$ cat config.mk
export PLATFORM = asap7
export DESIGN_NAME = param_stream_mux
export DESIGN_NICKNAME = d
export VERILOG_FILES = /design/src/rtl/mux_pkg.sv /design/src/rtl/rr_arbiter.sv /design/src/rtl/param_stream_mux.sv
export SDC_FILE = /design/constraint.sdc
export NUM_CORES = 1
export LEC_CHECK = 0
export ABC_CLOCK_PERIOD_IN_PS = 1151
export BUFFER_PORTS_ARGS = -buffer_cell BUFx2_ASAP7_75t_R
export CAP_MARGIN = 20
export CORE_MARGIN = 2.5
export CORE_UTILIZATION = 39
export CORNER = WC
export CTS_CLUSTER_SIZE = 25
export DETAILED_ROUTE_END_ITERATION = 10
export GPL_TIMING_DRIVEN = 0
export HOLD_SLACK_MARGIN = 3.0
export PLACE_DENSITY = 0.69
export REMOVE_ABC_BUFFERS = 1
export SLEW_MARGIN = 15
export SYNTH_ARGS = -nofsm -noshare
export SYNTH_HDL_FRONTEND = slang
export SYNTH_HIERARCHICAL = 1
export SYNTH_MINIMUM_KEEP_SIZE = 0
export SYNTH_SLANG_ARGS = --single-unit
export TNS_END_PERCENT = 100
$ cat constraint.sdc
# times in ps, capacitances in fF
create_clock -name clk -period 1151 [get_ports clk]
set_clock_uncertainty 10 [all_clocks]
set_input_delay 57.55 -clock clk [delete_from_list [all_inputs] [get_ports clk]]
set_output_delay 57.55 -clock clk [all_outputs]
set_load 0.5 [all_outputs]
$ cat src/rtl/mux_pkg.sv
// Shared definitions for the parameterised stream multiplexer: mode encodings and
// the select-index width helper used by both the top level and the arbiter.
package mux_pkg;

  localparam int unsigned MODE_SEL = 0;
  localparam int unsigned MODE_RR  = 1;

  // Select/index width: clog2(n), but never narrower than one bit.
  function automatic int unsigned sel_width(input int unsigned n);
    return (n > 1) ? $clog2(n) : 1;
  endfunction

endpackage

$ cat src/rtl/rr_arbiter.sv
// Round-robin arbiter: grants the first requester at or after ptr (wrapping) and
// moves ptr past the granted channel only when the caller reports a transfer.
module rr_arbiter
  import mux_pkg::*;
#(
  parameter  int unsigned N  = 8,
  localparam int unsigned SW = sel_width(N)
) (
  input  logic          clk,
  input  logic          rst,
  input  logic [N-1:0]  req,
  input  logic          advance,
  output logic [N-1:0]  grant,
  output logic [SW-1:0] grant_idx
);

  logic [SW-1:0] r_ptr;
  logic          w_found;

  always_comb begin : search
    int unsigned idx;
    grant     = '0;
    grant_idx = '0;
    w_found   = 1'b0;
    idx       = 0;
    for (int unsigned k = 0; k < N; k++) begin
      idx = 32'(r_ptr) + k;
      if (idx >= N) idx = idx - N;
      if (!w_found && req[idx]) begin
        w_found        = 1'b1;
        grant[idx]     = 1'b1;
        grant_idx      = SW'(idx);
      end
    end
  end

  always_ff @(posedge clk) begin
    if (rst) begin
      r_ptr <= '0;
    end else if (advance) begin
      r_ptr <= (grant_idx == SW'(N - 1)) ? '0 : grant_idx + 1'b1;
    end
  end

endmodule

$ cat src/rtl/param_stream_mux.sv
// N-to-1 valid/ready stream multiplexer with a registered output stage; channel
// choice is either an external select or round-robin arbitration.
module param_stream_mux
  import mux_pkg::*;
#(
  parameter  int unsigned N    = 8,
  parameter  int unsigned W    = 8,
  parameter  int unsigned MODE = MODE_RR,
  localparam int unsigned SW   = sel_width(N)
) (
  input  logic           clk,
  input  logic           rst,
  input  logic [N*W-1:0] in_data,
  input  logic [N-1:0]   in_valid,
  output logic [N-1:0]   in_ready,
  input  logic [SW-1:0]  sel,
  output logic [W-1:0]   out_data,
  output logic           out_valid,
  input  logic           out_ready,
  output logic [SW-1:0]  out_ch
);

  logic          w_load_en;
  logic          w_in_xfer;
  logic          w_advance;
  logic [N-1:0]  w_sel_grant;
  logic [N-1:0]  w_rr_grant;
  logic [N-1:0]  w_grant;
  logic [SW-1:0] w_rr_idx;
  logic [SW-1:0] w_grant_idx;
  logic [W-1:0]  w_mux_data;

  logic [W-1:0]  r_out_data;
  logic          r_out_valid;
  logic [SW-1:0] r_out_ch;

  // An out-of-range select matches no channel, so nothing is granted.
  always_comb begin
    w_sel_grant = '0;
    for (int unsigned i = 0; i < N; i++) begin
      if (sel == SW'(i)) w_sel_grant[i] = 1'b1;
    end
  end

  rr_arbiter #(
    .N(N)
  ) u_arb (
    .clk      (clk),
    .rst      (rst),
    .req      (in_valid),
    .advance  (w_advance),
    .grant    (w_rr_grant),
    .grant_idx(w_rr_idx)
  );

  assign w_grant     = (MODE == MODE_RR) ? w_rr_grant : w_sel_grant;
  assign w_grant_idx = (MODE == MODE_RR) ? w_rr_idx : sel;

  // Grant never looks at ready; ready only gates the grant.
  assign w_load_en = !r_out_valid || out_ready;
  assign in_ready  = (rst || !w_load_en) ? '0 : w_grant;
  assign w_in_xfer = |(in_ready & in_valid);
  assign w_advance = w_in_xfer && (MODE == MODE_RR);

  always_comb begin
    w_mux_data = '0;
    for (int unsigned i = 0; i < N; i++) begin
      if (w_grant[i]) w_mux_data = in_data[i*W +: W];
    end
  end

  always_ff @(posedge clk) begin
    if (rst) begin
      r_out_valid <= 1'b0;
      r_out_data  <= '0;
      r_out_ch    <= '0;
    end else if (w_load_en) begin
      r_out_valid <= w_in_xfer;
      if (w_in_xfer) begin
        r_out_data <= w_mux_data;
        r_out_ch   <= w_grant_idx;
      end
    end
  end

  assign out_data  = r_out_data;
  assign out_valid = r_out_valid;
  assign out_ch    = r_out_ch;

endmodule

==> flow_summary_export.csv, run 1 <==
group,metric,value,unit
timing,hold_viol,0,
run,drv_cap,0,
grt,grt_pass1_vias,3700,
status,status,"completed",
routing,vias,4149,
timing,setup_slack,48.16,ps
clock_tree,htree_levels,1,
critical_path,crit_path_start,"u_arb/r_ptr[1]$_SDFFE_PP0P_",
timing,tightest_slew,186.3,ps
critical_path,end_kind,"flop",
critical_path,cp_data_arrival_time,1136,ps
routing,drc_errors,0,
layout,final_nets,539,
die,core_area,102.5,um2
critical_path,r2r-end,"out_data[4]$_SDFFE_PP0P_",
yosys,async_reset_ff_share,0,%
grt,grt_max_degree,24,
timing,slew_headroom,41.77,%
layout,antenna_cells,0,
yosys,yosys_most_used_dff,"DFFHQNx1",
routing,ant_nets,0,
die,die_area,234.0,um2
critical_path,reg2reg_setup_slack,48,ps
routing,post_drt_via_cell_ratio,7.770,
grt,grt-ovfl-total,0,
grt,track_usage,6.240,%
timing,setup_viol,0,
grt,grt_pass1_wl,1931,um
timing,rsz0062_at_grt,"false",
die,num_rows,37,
power,vdd_ir_drop_max,2.066,mV
yosys,synth_warnings,33,
yosys,syn_area,41.36,um2
clock_tree,holdBufCountCts,0,
placement,dp_hpwl,1040,um
timing,period_minus_slack,1103,ps
timing,max_freq,906.8,MHz
critical_path,rr_worst_depth,17,
clock_tree,cts_tree,"built",
critical_path,start_kind,"flop",
placement,gp_congestion,0.5667,
yosys,ys_seq_area_share,10.57,%
min_path,hold_class,"input port to flop",
placement,io_buffers,94,
min_path,holdPathStages,3,
yosys,synth_seq_cells,15,
timing,hold_ws,23.27,ps
critical_path,r2r-start,"u_arb/r_ptr[1]$_SDFFE_PP0P_",
routing,avgRoutedWirePerCell,2.404,um
layout,drive_above_1_share,41.52,%
clock_tree,cts.sinks,15,
yosys,netlist_instances,387,
clock_tree,clockBufferDepth,2,
timing,fin_crit_sh,95.82,%
critical_path,critPathKind,"flop to flop",
routing,firstDrtPassIters,4,
timing,drv_slew,0,
die,start_util,40.36,%
clock_tree,clkSlewWorstSetupHoldPaths,47,ps
critical_path,crit_fanout,22,
yosys,ys_types,36,
die,die_w,15.30,um
routing,drt-total-wl,1284,um
critical_path,worstPathRequired,1184,ps
critical_path,crit_end,"out_data[4]$_SDFFE_PP0P_",
clock_tree,root_buffer,"BUFx2",
clock_tree,insertion_delay,66,ps
placement,dp_worst_setup_slack,-136.7,ps
die,design.portCount,98,
layout,flow.area_growth_from_synthesis,17.98,%
yosys,syn_avg_cell_area,0.1069,um2
routing,dr.first_iter.drc_count,179,
power,power_density,5144,mW/mm2
die,fp.dieH,15.30,um
clock_tree,numCtsBuffers,3,
power,p_leak,585.8,nW
per-layer routing:
metal  wire length (um)  GRT usage (%)
M2                  421          13.14
M3                  580          12.13
M4                  150          2.054
M5                  131          3.076
M6                    0              0
M7                    0              0
worst max-delay path, cell delays in order (launching register included):
cell and delay, ps:
DFFHQNx2 141, BUFx12 70, NOR2x1 56, XNOR2x2 77, OR3x1 60, AND2x2 49
AND3x1 47, AO21x1 43, OR2x2 36, OA211x2 52, AO21x2 59, BUFx12 55
AO22x1 45, OR4x1 91, NAND2x2 44, BUFx2 64, AOI211x1 31, AOI221x1 28
cell type report:
type / count / area, um2
fill: 578 / 53.70
multi-input combinational: 279 / 31.30
timing repair buffer: 100 / 7.742
sequential: 15 / 4.418
inverter: 62 / 2.756
tap: 74 / 2.158
clock buffer: 4 / 0.4228
where the power goes:
part           internal [mW]  switching (mW)
registers             0.0194         0.00618
clock network        0.00494         0.00431
logic                  0.105           0.111
total                  0.129           0.122
cells by family after synthesis:
group / Yosys count / synth area share (%)
buf+inv: 94 / 14.10
compound gates: 144 / 44.13
flops: 15 / 10.57
xor+xnor: 7 / 2.749
simple gates: 127 / 28.45
what timing repair did:
action,in CTS,in global routing
setup endpoints to repair,14,2
gates cloned,1,0
resized for setup,7,1
pin swaps,1,0
setup buffers,1,1
through the flow:
step                      power (mW)  instances  area, um2  setup TNS, ps  utilization (%)
after floorplan               0.2048        355      38.24         -122.8                -
after global placement        0.2349        523      47.25          -1950            46.10
after detailed placement      0.2397        527      47.98         -676.7            46.81
after CTS                     0.2495        533      48.71              0            47.52
after global routing          0.2626        534      48.80              0            47.61
final                         0.2510        534      48.80              0            47.61
synthesized netlist by cell type (all sizes together), types with 4 or more instances:
library cell  number  area share [%]
AO21              26             5.5
OR3               30             6.3
AND4               5             1.2
NAND2             15             3.3
AOI211            10             4.2
OR2                5             1.1
AO221             18             6.3
AO22               7             2.2
AOI22              8             2.8
OAI21              4             1.1
OA21               7             1.7
NOR2               5             1.1
OA211             25             7.0
INV               62             6.6
DFFHQN            15              11
BUF               32             7.5
AND2              30             6.3
XNOR2              6             2.4
AOI21             18             5.1
OR4                4            0.99
AOI221             9             4.4
AO32              10             2.8
AND3              25             5.3
NOR3               5             1.9
registers in the layout (all words and copies together) (netlist names):
name,cells
out_data,8
out_ch,3
u_arb/r_ptr,3
out_valid,1
cell usage in the layout (no fill, tap or decap):
cell type,Yosys,final
AO22x1,7,7
DFFHQNx2,0,3
OA211x2,25,25
AND3x2,1,2
OAI21x1,4,4
BUFx2,18,98
AOI22x1,8,8
AO21x2,0,1
AOI21x1,18,18
NOR2x1,5,5
AOI211x1,10,10
AND3x1,24,23
OR5x1,1,1
INVx1,62,59
INVx2,0,3
AO32x1,10,10
XOR2x2,1,1
OR2x2,5,5
BUFx10,0,1
NOR3x1,5,5
OA22x2,1,1
BUFx4f,3,3
XNOR2x2,5,5
OR3x1,30,28
DFFHQNx1,15,12
AO21x1,26,25
OR4x1,4,4
AND2x2,30,30
AOI221x1,9,9
BUFx12,0,2
OR3x2,0,2
AO222x2,1,1
NAND2x1,14,15
XNOR2x1,1,1
AND4x1,5,5
NAND2x2,1,1
AO221x1,18,18
OA21x2,7,7
AND5x1,2,2
how the worst min path moves through the flow:
| stage | start | endpoint | slack (ps) |
|---|---|---|---|
| 6_report | in_data[59] | out_data[3]$_SDFFE_PP0P_ | 23 |
| 3_3_place_gp | out_data[1]$_SDFFE_PP0P_ | out_data[1]$_SDFFE_PP0P_ | 80 |
| 5_1_grt | in_data[63] | out_data[7]$_SDFFE_PP0P_ | 23 |
| 2_1_floorplan | rst | out_data[0]$_SDFFE_PP0P_ | 44 |
| 4_1_cts | out_ready | out_valid$_SDFFE_PP0P_ | 23 |
| 3_5_place_dp | out_data[0]$_SDFFE_PP0P_ | out_data[0]$_SDFFE_PP0P_ | 80 |
No activity file was read; power rests on OpenSTA's default activity.
==> run 2: changes to the inputs <==
--- a/config.mk
+++ b/config.mk
@@ -5,7 +5,7 @@
 export SDC_FILE = /design/constraint.sdc
 export NUM_CORES = 1
 export LEC_CHECK = 0
-export ABC_CLOCK_PERIOD_IN_PS = 1151
+export ABC_CLOCK_PERIOD_IN_PS = 1010
 export BUFFER_PORTS_ARGS = -buffer_cell BUFx2_ASAP7_75t_R
 export CAP_MARGIN = 20
 export CORE_MARGIN = 2.5
@@ -15,7 +15,7 @@
 export DETAILED_ROUTE_END_ITERATION = 10
 export GPL_TIMING_DRIVEN = 0
 export HOLD_SLACK_MARGIN = 3.0
-export PLACE_DENSITY = 0.69
+export PLACE_DENSITY = 0.71
 export REMOVE_ABC_BUFFERS = 1
 export SLEW_MARGIN = 15
 export SYNTH_ARGS = -nofsm -noshare
==> constraint.sdc (replaced) <==
# times in ps, capacitances in fF
create_clock -name clk -period 1010 [get_ports clk]
set_clock_uncertainty 10 [all_clocks]
set_input_delay 50.5 -clock clk [delete_from_list [all_inputs] [get_ports clk]]
set_output_delay 50.5 -clock clk [all_outputs]
set_load 0.5 [all_outputs]
==> run 2 against run 1 <==
Effect of this change:
- non-clock buffer count up 14
- clock power rose by 14%
- first-iteration DRC count is 7.8% lower
- largest cell class unchanged
- worst setup slack got worse by 29 ps
- largest power group unchanged
- routed wire length fell by 1.5%
- critical path depth unchanged
- sequential share of layout area shrank 0.27 points
- clock-buffer cell count did not move
- flip-flop and latch count is the same
- core utilization increased by 1.4 points
==> flow_summary_export.csv, run 2 (synthesis gave the netlist of run 1 again) <==
group,metric,value,unit
critical_path,crit_fanout,20,
layout,final_core_util,49.05,%
die,fp.dieH,15.30,um
layout,drive_above_1_share,44.30,%
critical_path,cp_data_arrival_time,1035,ps
layout,largest_reg_flops,8,
critical_path,start_kind,"flop",
routing,firstDrtPassIters,4,
critical_path,worstPathRequired,1054,ps
grt,grt_pass1_wl,1883,um
clock_tree,cts.sinks,15,
status,status,"completed",
grt,grt_max_degree,21,
timing,drv_slew,0,
clock_tree,clockBufferDepth,2,
placement,dp_worst_setup_slack,-272.9,ps
clock_tree,clkSlewWorstSetupHoldPaths,46,ps
run,drv_cap,0,
routing,vias,4155,
power,power_density,5941,mW/mm2
placement,dp_cells,528,
clock_tree,numCtsBuffers,3,
die,design.portCount,98,
clock_tree,insertion_delay,66,ps
routing,ant_nets,0,
critical_path,end_kind,"flop",
routing,drc_errors,0,
routing,drt-total-wl,1265,um
routing,avgRoutedWirePerCell,2.308,um
die,die_area,234.0,um2
die,core_area,102.5,um2
timing,max_freq,1009,MHz
clock_tree,htree_levels,1,
timing,hold_ws,15.89,ps
routing,dr.first_iter.drc_count,165,
placement,dp_hpwl,1020,um
placement,gp_congestion,0.5813,
timing,setup_slack,18.92,ps
timing,hold_viol,0,
grt,grt_pass1_vias,3702,
routing,post_drt_via_cell_ratio,7.582,
clock_tree,root_buffer,"BUFx2",
layout,antenna_cells,0,
die,die_w,15.30,um
grt,track_usage,6.083,%
layout,final_nets,553,
min_path,hold_class,"input port to flop",
layout,most-common-layout-cells,"BUFx2 (109), INVx1 (59), AND2x2 (30)",
power,p_leak,618.1,nW
layout,flow.area_growth_from_synthesis,21.54,%
timing,rsz0062_at_grt,"false",
layout,finalNonFillerCells,548,
placement,io_buffers,94,
critical_path,critPathKind,"flop to flop",
die,num_rows,37,
clock_tree,holdBufCountCts,0,
timing,fin_crit_sh,98.13,%
clock_tree,cts_tree,"built",
die,start_util,40.36,%
layout,final_common_cell,"BUFx2",
timing,slew_headroom,42.56,%
timing,tightest_slew,183.8,ps
power,vdd_ir_drop_max,2.207,mV
grt,grt-ovfl-total,0,
timing,setup_viol,0,
timing,period_minus_slack,991.1,ps
-- run 2: layout make-up --
cell class                 instances  area, um2
tap                               74      2.158
inverter                          62      2.785
timing repair buffer             114      8.923
multi-input combinational        279      31.57
fill                             560      52.23
sequential                        15      4.418
clock buffer                       4     0.4228
-- run 2: critical path, stage by stage, from the launching register on --
cell	delay (ps)
DFFHQNx2	103
BUFx12	51
BUFx6f	41
NAND2x1	20
OA211x2	62
OR3x1	68
AND4x2	47
AND4x1	54
AO32x1	58
AO221x1	48
OR3x2	96
AO22x1	60
OR4x2	88
NAND2x2	36
INVx3	31
OR3x1	49
INVx1	15
OR3x1	24
-- run 2: per-layer routing --
| metal | vias to the layer above | global-route usage, % | routed length [um] | share of wire, % |
|---|---|---|---|---|
| M7 | - | 0 | 0 | 0 |
| M6 | 0 | 0 | 0 | 0 |
| M2 | 2125 | 12.39 | 403 | 32 |
| M3 | 353 | 11.92 | 579 | 46 |
| M4 | 78 | 2.377 | 166 | 13 |
| M1 | 1599 | - | - | - |
| M5 | 0 | 2.990 | 116 | 9.2 |
-- run 2: power by group --
part / internal [mW] / total, mW / switching (mW)
clock network: 0.00563 / 0.0105 / 0.00487
registers: 0.0221 / 0.0254 / 0.00329
logic: 0.128 / 0.263 / 0.134
-- run 2: final timing paths --
| path | slack, ps | cells after the start | to | start |
|---|---|---|---|---|
| setup / recovery | 19 | 17 | u_arb/r_ptr[2]$_SDFFE_PP0P_ | u_arb/r_ptr[1]$_SDFFE_PP0P_ |
| setup reg to reg | 19 | 17 | u_arb/r_ptr[2]$_SDFFE_PP0P_ | u_arb/r_ptr[1]$_SDFFE_PP0P_ |
| hold / removal | 16 | 3 | out_data[2]$_SDFFE_PP0P_ | in_data[58] |
| hold reg to reg | 80 | 1 | out_data[0]$_SDFFE_PP0P_ | out_data[0]$_SDFFE_PP0P_ |
-- run 2: timing repair --
item	CTS	global route
endpoints found under the setup margin	19	11
pin swaps	1	3
gates cloned	1	0
resized for setup	13	5
setup buffers	5	10
-- run 2: per-stage QoR --
| step | cell area (um2) | setup TNS, ps | total power [mW] |
|---|---|---|---|
| 2_1_floorplan | 38.24 | -1767 | 0.2333 |
| 3_3_place_gp | 47.25 | -4194 | 0.2670 |
| 3_5_place_dp | 48.13 | -2582 | 0.2733 |
| 4_1_cts | 49.34 | 0 | 0.2886 |
| 5_1_grt | 50.27 | 0 | 0.3118 |
| 6_report | 50.27 | 0 | 0.2987 |
==> run 3: changes to the inputs <==
--- a/config.mk
+++ b/config.mk
@@ -15,12 +15,10 @@
 export DETAILED_ROUTE_END_ITERATION = 10
 export GPL_TIMING_DRIVEN = 0
 export HOLD_SLACK_MARGIN = 3.0
-export PLACE_DENSITY = 0.71
+export PLACE_DENSITY = 0.72
 export REMOVE_ABC_BUFFERS = 1
 export SLEW_MARGIN = 15
 export SYNTH_ARGS = -nofsm -noshare
 export SYNTH_HDL_FRONTEND = slang
-export SYNTH_HIERARCHICAL = 1
-export SYNTH_MINIMUM_KEEP_SIZE = 0
 export SYNTH_SLANG_ARGS = --single-unit
 export TNS_END_PERCENT = 100
==> run 3 against run 2 <==
Effect of this change:
- worst setup slack improved by 25 ps
- total power fell by 23%
- register-to-register slack improved by 25 ps
- highest routed layer unchanged
- clock power rose by 45%
==> flow_summary_export.csv, run 3 <==
group,metric,value,unit
critical_path,start_kind,"flop",
power,vdd_ir_drop_max,1.782,mV
clock_tree,numCtsBuffers,3,
layout,final_nets,483,
timing,max_freq,1035,MHz
layout,largest_reg_flops,8,
die,design.portCount,98,
placement,io_buffers,94,
yosys,syn_area,39.61,um2
grt,grt_pass1_wl,1853,um
die,die_w,15.08,um
grt,grt_pass1_vias,3335,
placement,gp_congestion,0.5629,
layout,most-common-layout-cells,"BUFx2 (99), AND2x2 (26), OA211x2 (25)",
power,power_density,4996,mW/mm2
layout,drive_above_1_share,52.72,%
yosys,async_reset_ff_share,0,%
clock_tree,cts_tree,"built",
yosys,netlist_instances,333,
routing,drc_errors,0,
critical_path,worstPathRequired,1056,ps
routing,ant_nets,0,
clock_tree,insertion_delay,68,ps
critical_path,crit_fanout,27,
timing,slew_headroom,27.89,%
run,drv_cap,0,
grt,track_usage,6.152,%
yosys,yosys_most_used_dff,"DFFHQNx1",
routing,post_drt_via_cell_ratio,7.992,
grt,use_m4,2.624,%
yosys,synthTopCellsByArea,"DFFHQNx1 (11%), AO222x2 (7.5%), OA211x2 (7.4%)",
routing,dr.first_iter.drc_count,129,
die,core_area,97.10,um2
yosys,ys_seq_area_share,11.04,%
routing,avgRoutedWirePerCell,2.595,um
clock_tree,root_buffer,"BUFx2",
layout,antenna_cells,0,
yosys,synth_top_cell_by_area,"DFFHQNx1",
yosys,synth_top_area_share,11.04,%
layout,final_common_cell,"BUFx2",
timing,tns,0,ps
critical_path,end_kind,"flop",
grt,grt_max_degree,28,
die,start_util,40.80,%
timing,rsz0062_at_grt,"false",
clock_tree,htree_levels,1,
die,die_area,227.3,um2
grt,busiest_layer,"M2",
clock_tree,clkSlewWorstSetupHoldPaths,49,ps
timing,drv_slew,0,
power,p_leak,534.7,nW
timing,period_minus_slack,966.6,ps
grt,grt-ovfl-total,0,
timing,fin_crit_sh,95.70,%
die,fp.dieH,15.08,um
yosys,ys_types,44,
yosys,synth_seq_cells,15,
timing,tightest_slew,230.8,ps
clock_tree,cts.sinks,15,
critical_path,critPathKind,"flop to flop",
yosys,syn_avg_cell_area,0.1190,um2
timing,setup_slack,43.44,ps
routing,firstDrtPassIters,4,
placement,dp_hpwl,989.6,um
yosys,post-synth-top-count-cell,"AND2x2",
timing,hold_viol,0,
clock_tree,clockBufferDepth,2,
critical_path,cp_data_arrival_time,1013,ps
critical_path,reg2reg_setup_slack,43,ps
status,status,"completed",
grt,grtUsagem2,15.17,%
routing,drt-total-wl,1235,um
die,num_rows,36,
grt,grt_use_m3,10.59,%
placement,dp_worst_setup_slack,-1.521,ps
timing,setup_viol,0,
routing,vias,3804,
yosys,synthTopCellsByCount,"AND2x2 (26), INVx1 (25), OA211x2 (25)",
min_path,hold_class,"input port to flop",
layout,final_core_util,47.27,%
yosys,synth_warnings,1,
layout,flow.area_growth_from_synthesis,15.86,%
-- run 3: cell count changes after synthesis, moves of 5 or more --
cell / change
OAI22x1: +5
AO21x1: -6
NAND2x1: +8
OR3x1: -16
INVx1: -37
AOI21x1: -16
AND3x1: -8
BUFx2: -5
AOI221x1: -7
AO222x2: +16
AO221x1: -14
AO22x1: +5
-- run 3: repair_timing --
item / CTS / global route
setup buffers: 0 / 3
endpoints found under the setup margin: 2 / 7
gates resized for setup: 1 / 0
cloned: 0 / 0
pin swaps: 0 / 1
hold buffers: 1 / 0
hold endpoints to repair: 3 / 0
-- run 3: per-stage QoR --
step	power, mW	cell area, um2	std cells	hold WS [ps]
after floorplan	0.1782	35.62	301	31.82
after global placement	0.2081	44.57	467	74.67
after detailed placement	0.2099	44.85	468	74.58
after CTS	0.2250	45.59	473	13.47
after global routing	0.2381	45.90	476	13.61
final	0.2293	45.90	476	14.78
-- run 3: critical path, stage by stage, from the launching register on --
cell	delay, ps
DFFHQNx2	164
INVx2	87
OA211x2	95
OR3x1	73
OA211x2	78
AND2x2	38
AO32x1	63
AO221x1	91
OR5x2	139
NAND2x1	47
OA211x2	55
-- run 3: metal layers --
metal | wire [um] | part of all wire [%]
M2 | 481 | 39
M3 | 503 | 41
M4 | 205 | 17
M5 | 45 | 3.6
M6 | 0 | 0
M7 | 0 | 0
-- run 3: where the power goes --
part	total, mW	switching, mW	internal (mW)
Clock	0.0152	0.00509	0.0101
Sequential	0.0293	0.00665	0.0226
Combinational	0.185	0.0942	0.0902
Total	0.229	0.106	0.123
-- run 3: final cells by class --
type	count	area [um2]
Inverter	27	1.225
Timing Repair Buffer	99	7.465
Tap cell	72	2.100
Multi-Input combinational cell	259	30.03
Clock buffer	4	0.6561
Sequential cell	15	4.418
Fill cell	495	51.21
-- run 3: path summary, 6_finish.rpt --
| kind | startpoint | end | cells after the start |
|---|---|---|---|
| max | u_arb.r_ptr[0]$_SDFFE_PP0P_ | u_arb.r_ptr[1]$_SDFFE_PP0P_ | 10 |
| min | rst | u_arb.r_ptr[0]$_SDFFE_PP0P_ | 3 |
| max reg2reg | u_arb.r_ptr[0]$_SDFFE_PP0P_ | u_arb.r_ptr[1]$_SDFFE_PP0P_ | 10 |
| min reg2reg | out_ch[1]$_SDFFE_PP0P_ | out_ch[1]$_SDFFE_PP0P_ | 1 |
-- run 3: logic make-up after synthesis --
kind of cell           after synthesis  synth area share [%]
AO/OA/AOI/OAI                      130                 43.43
AND/OR/NAND/NOR                    121                 29.15
buffers and inverters               59                 13.14
flip-flops                          15                 11.04
XOR/XNOR                             8                 3.239
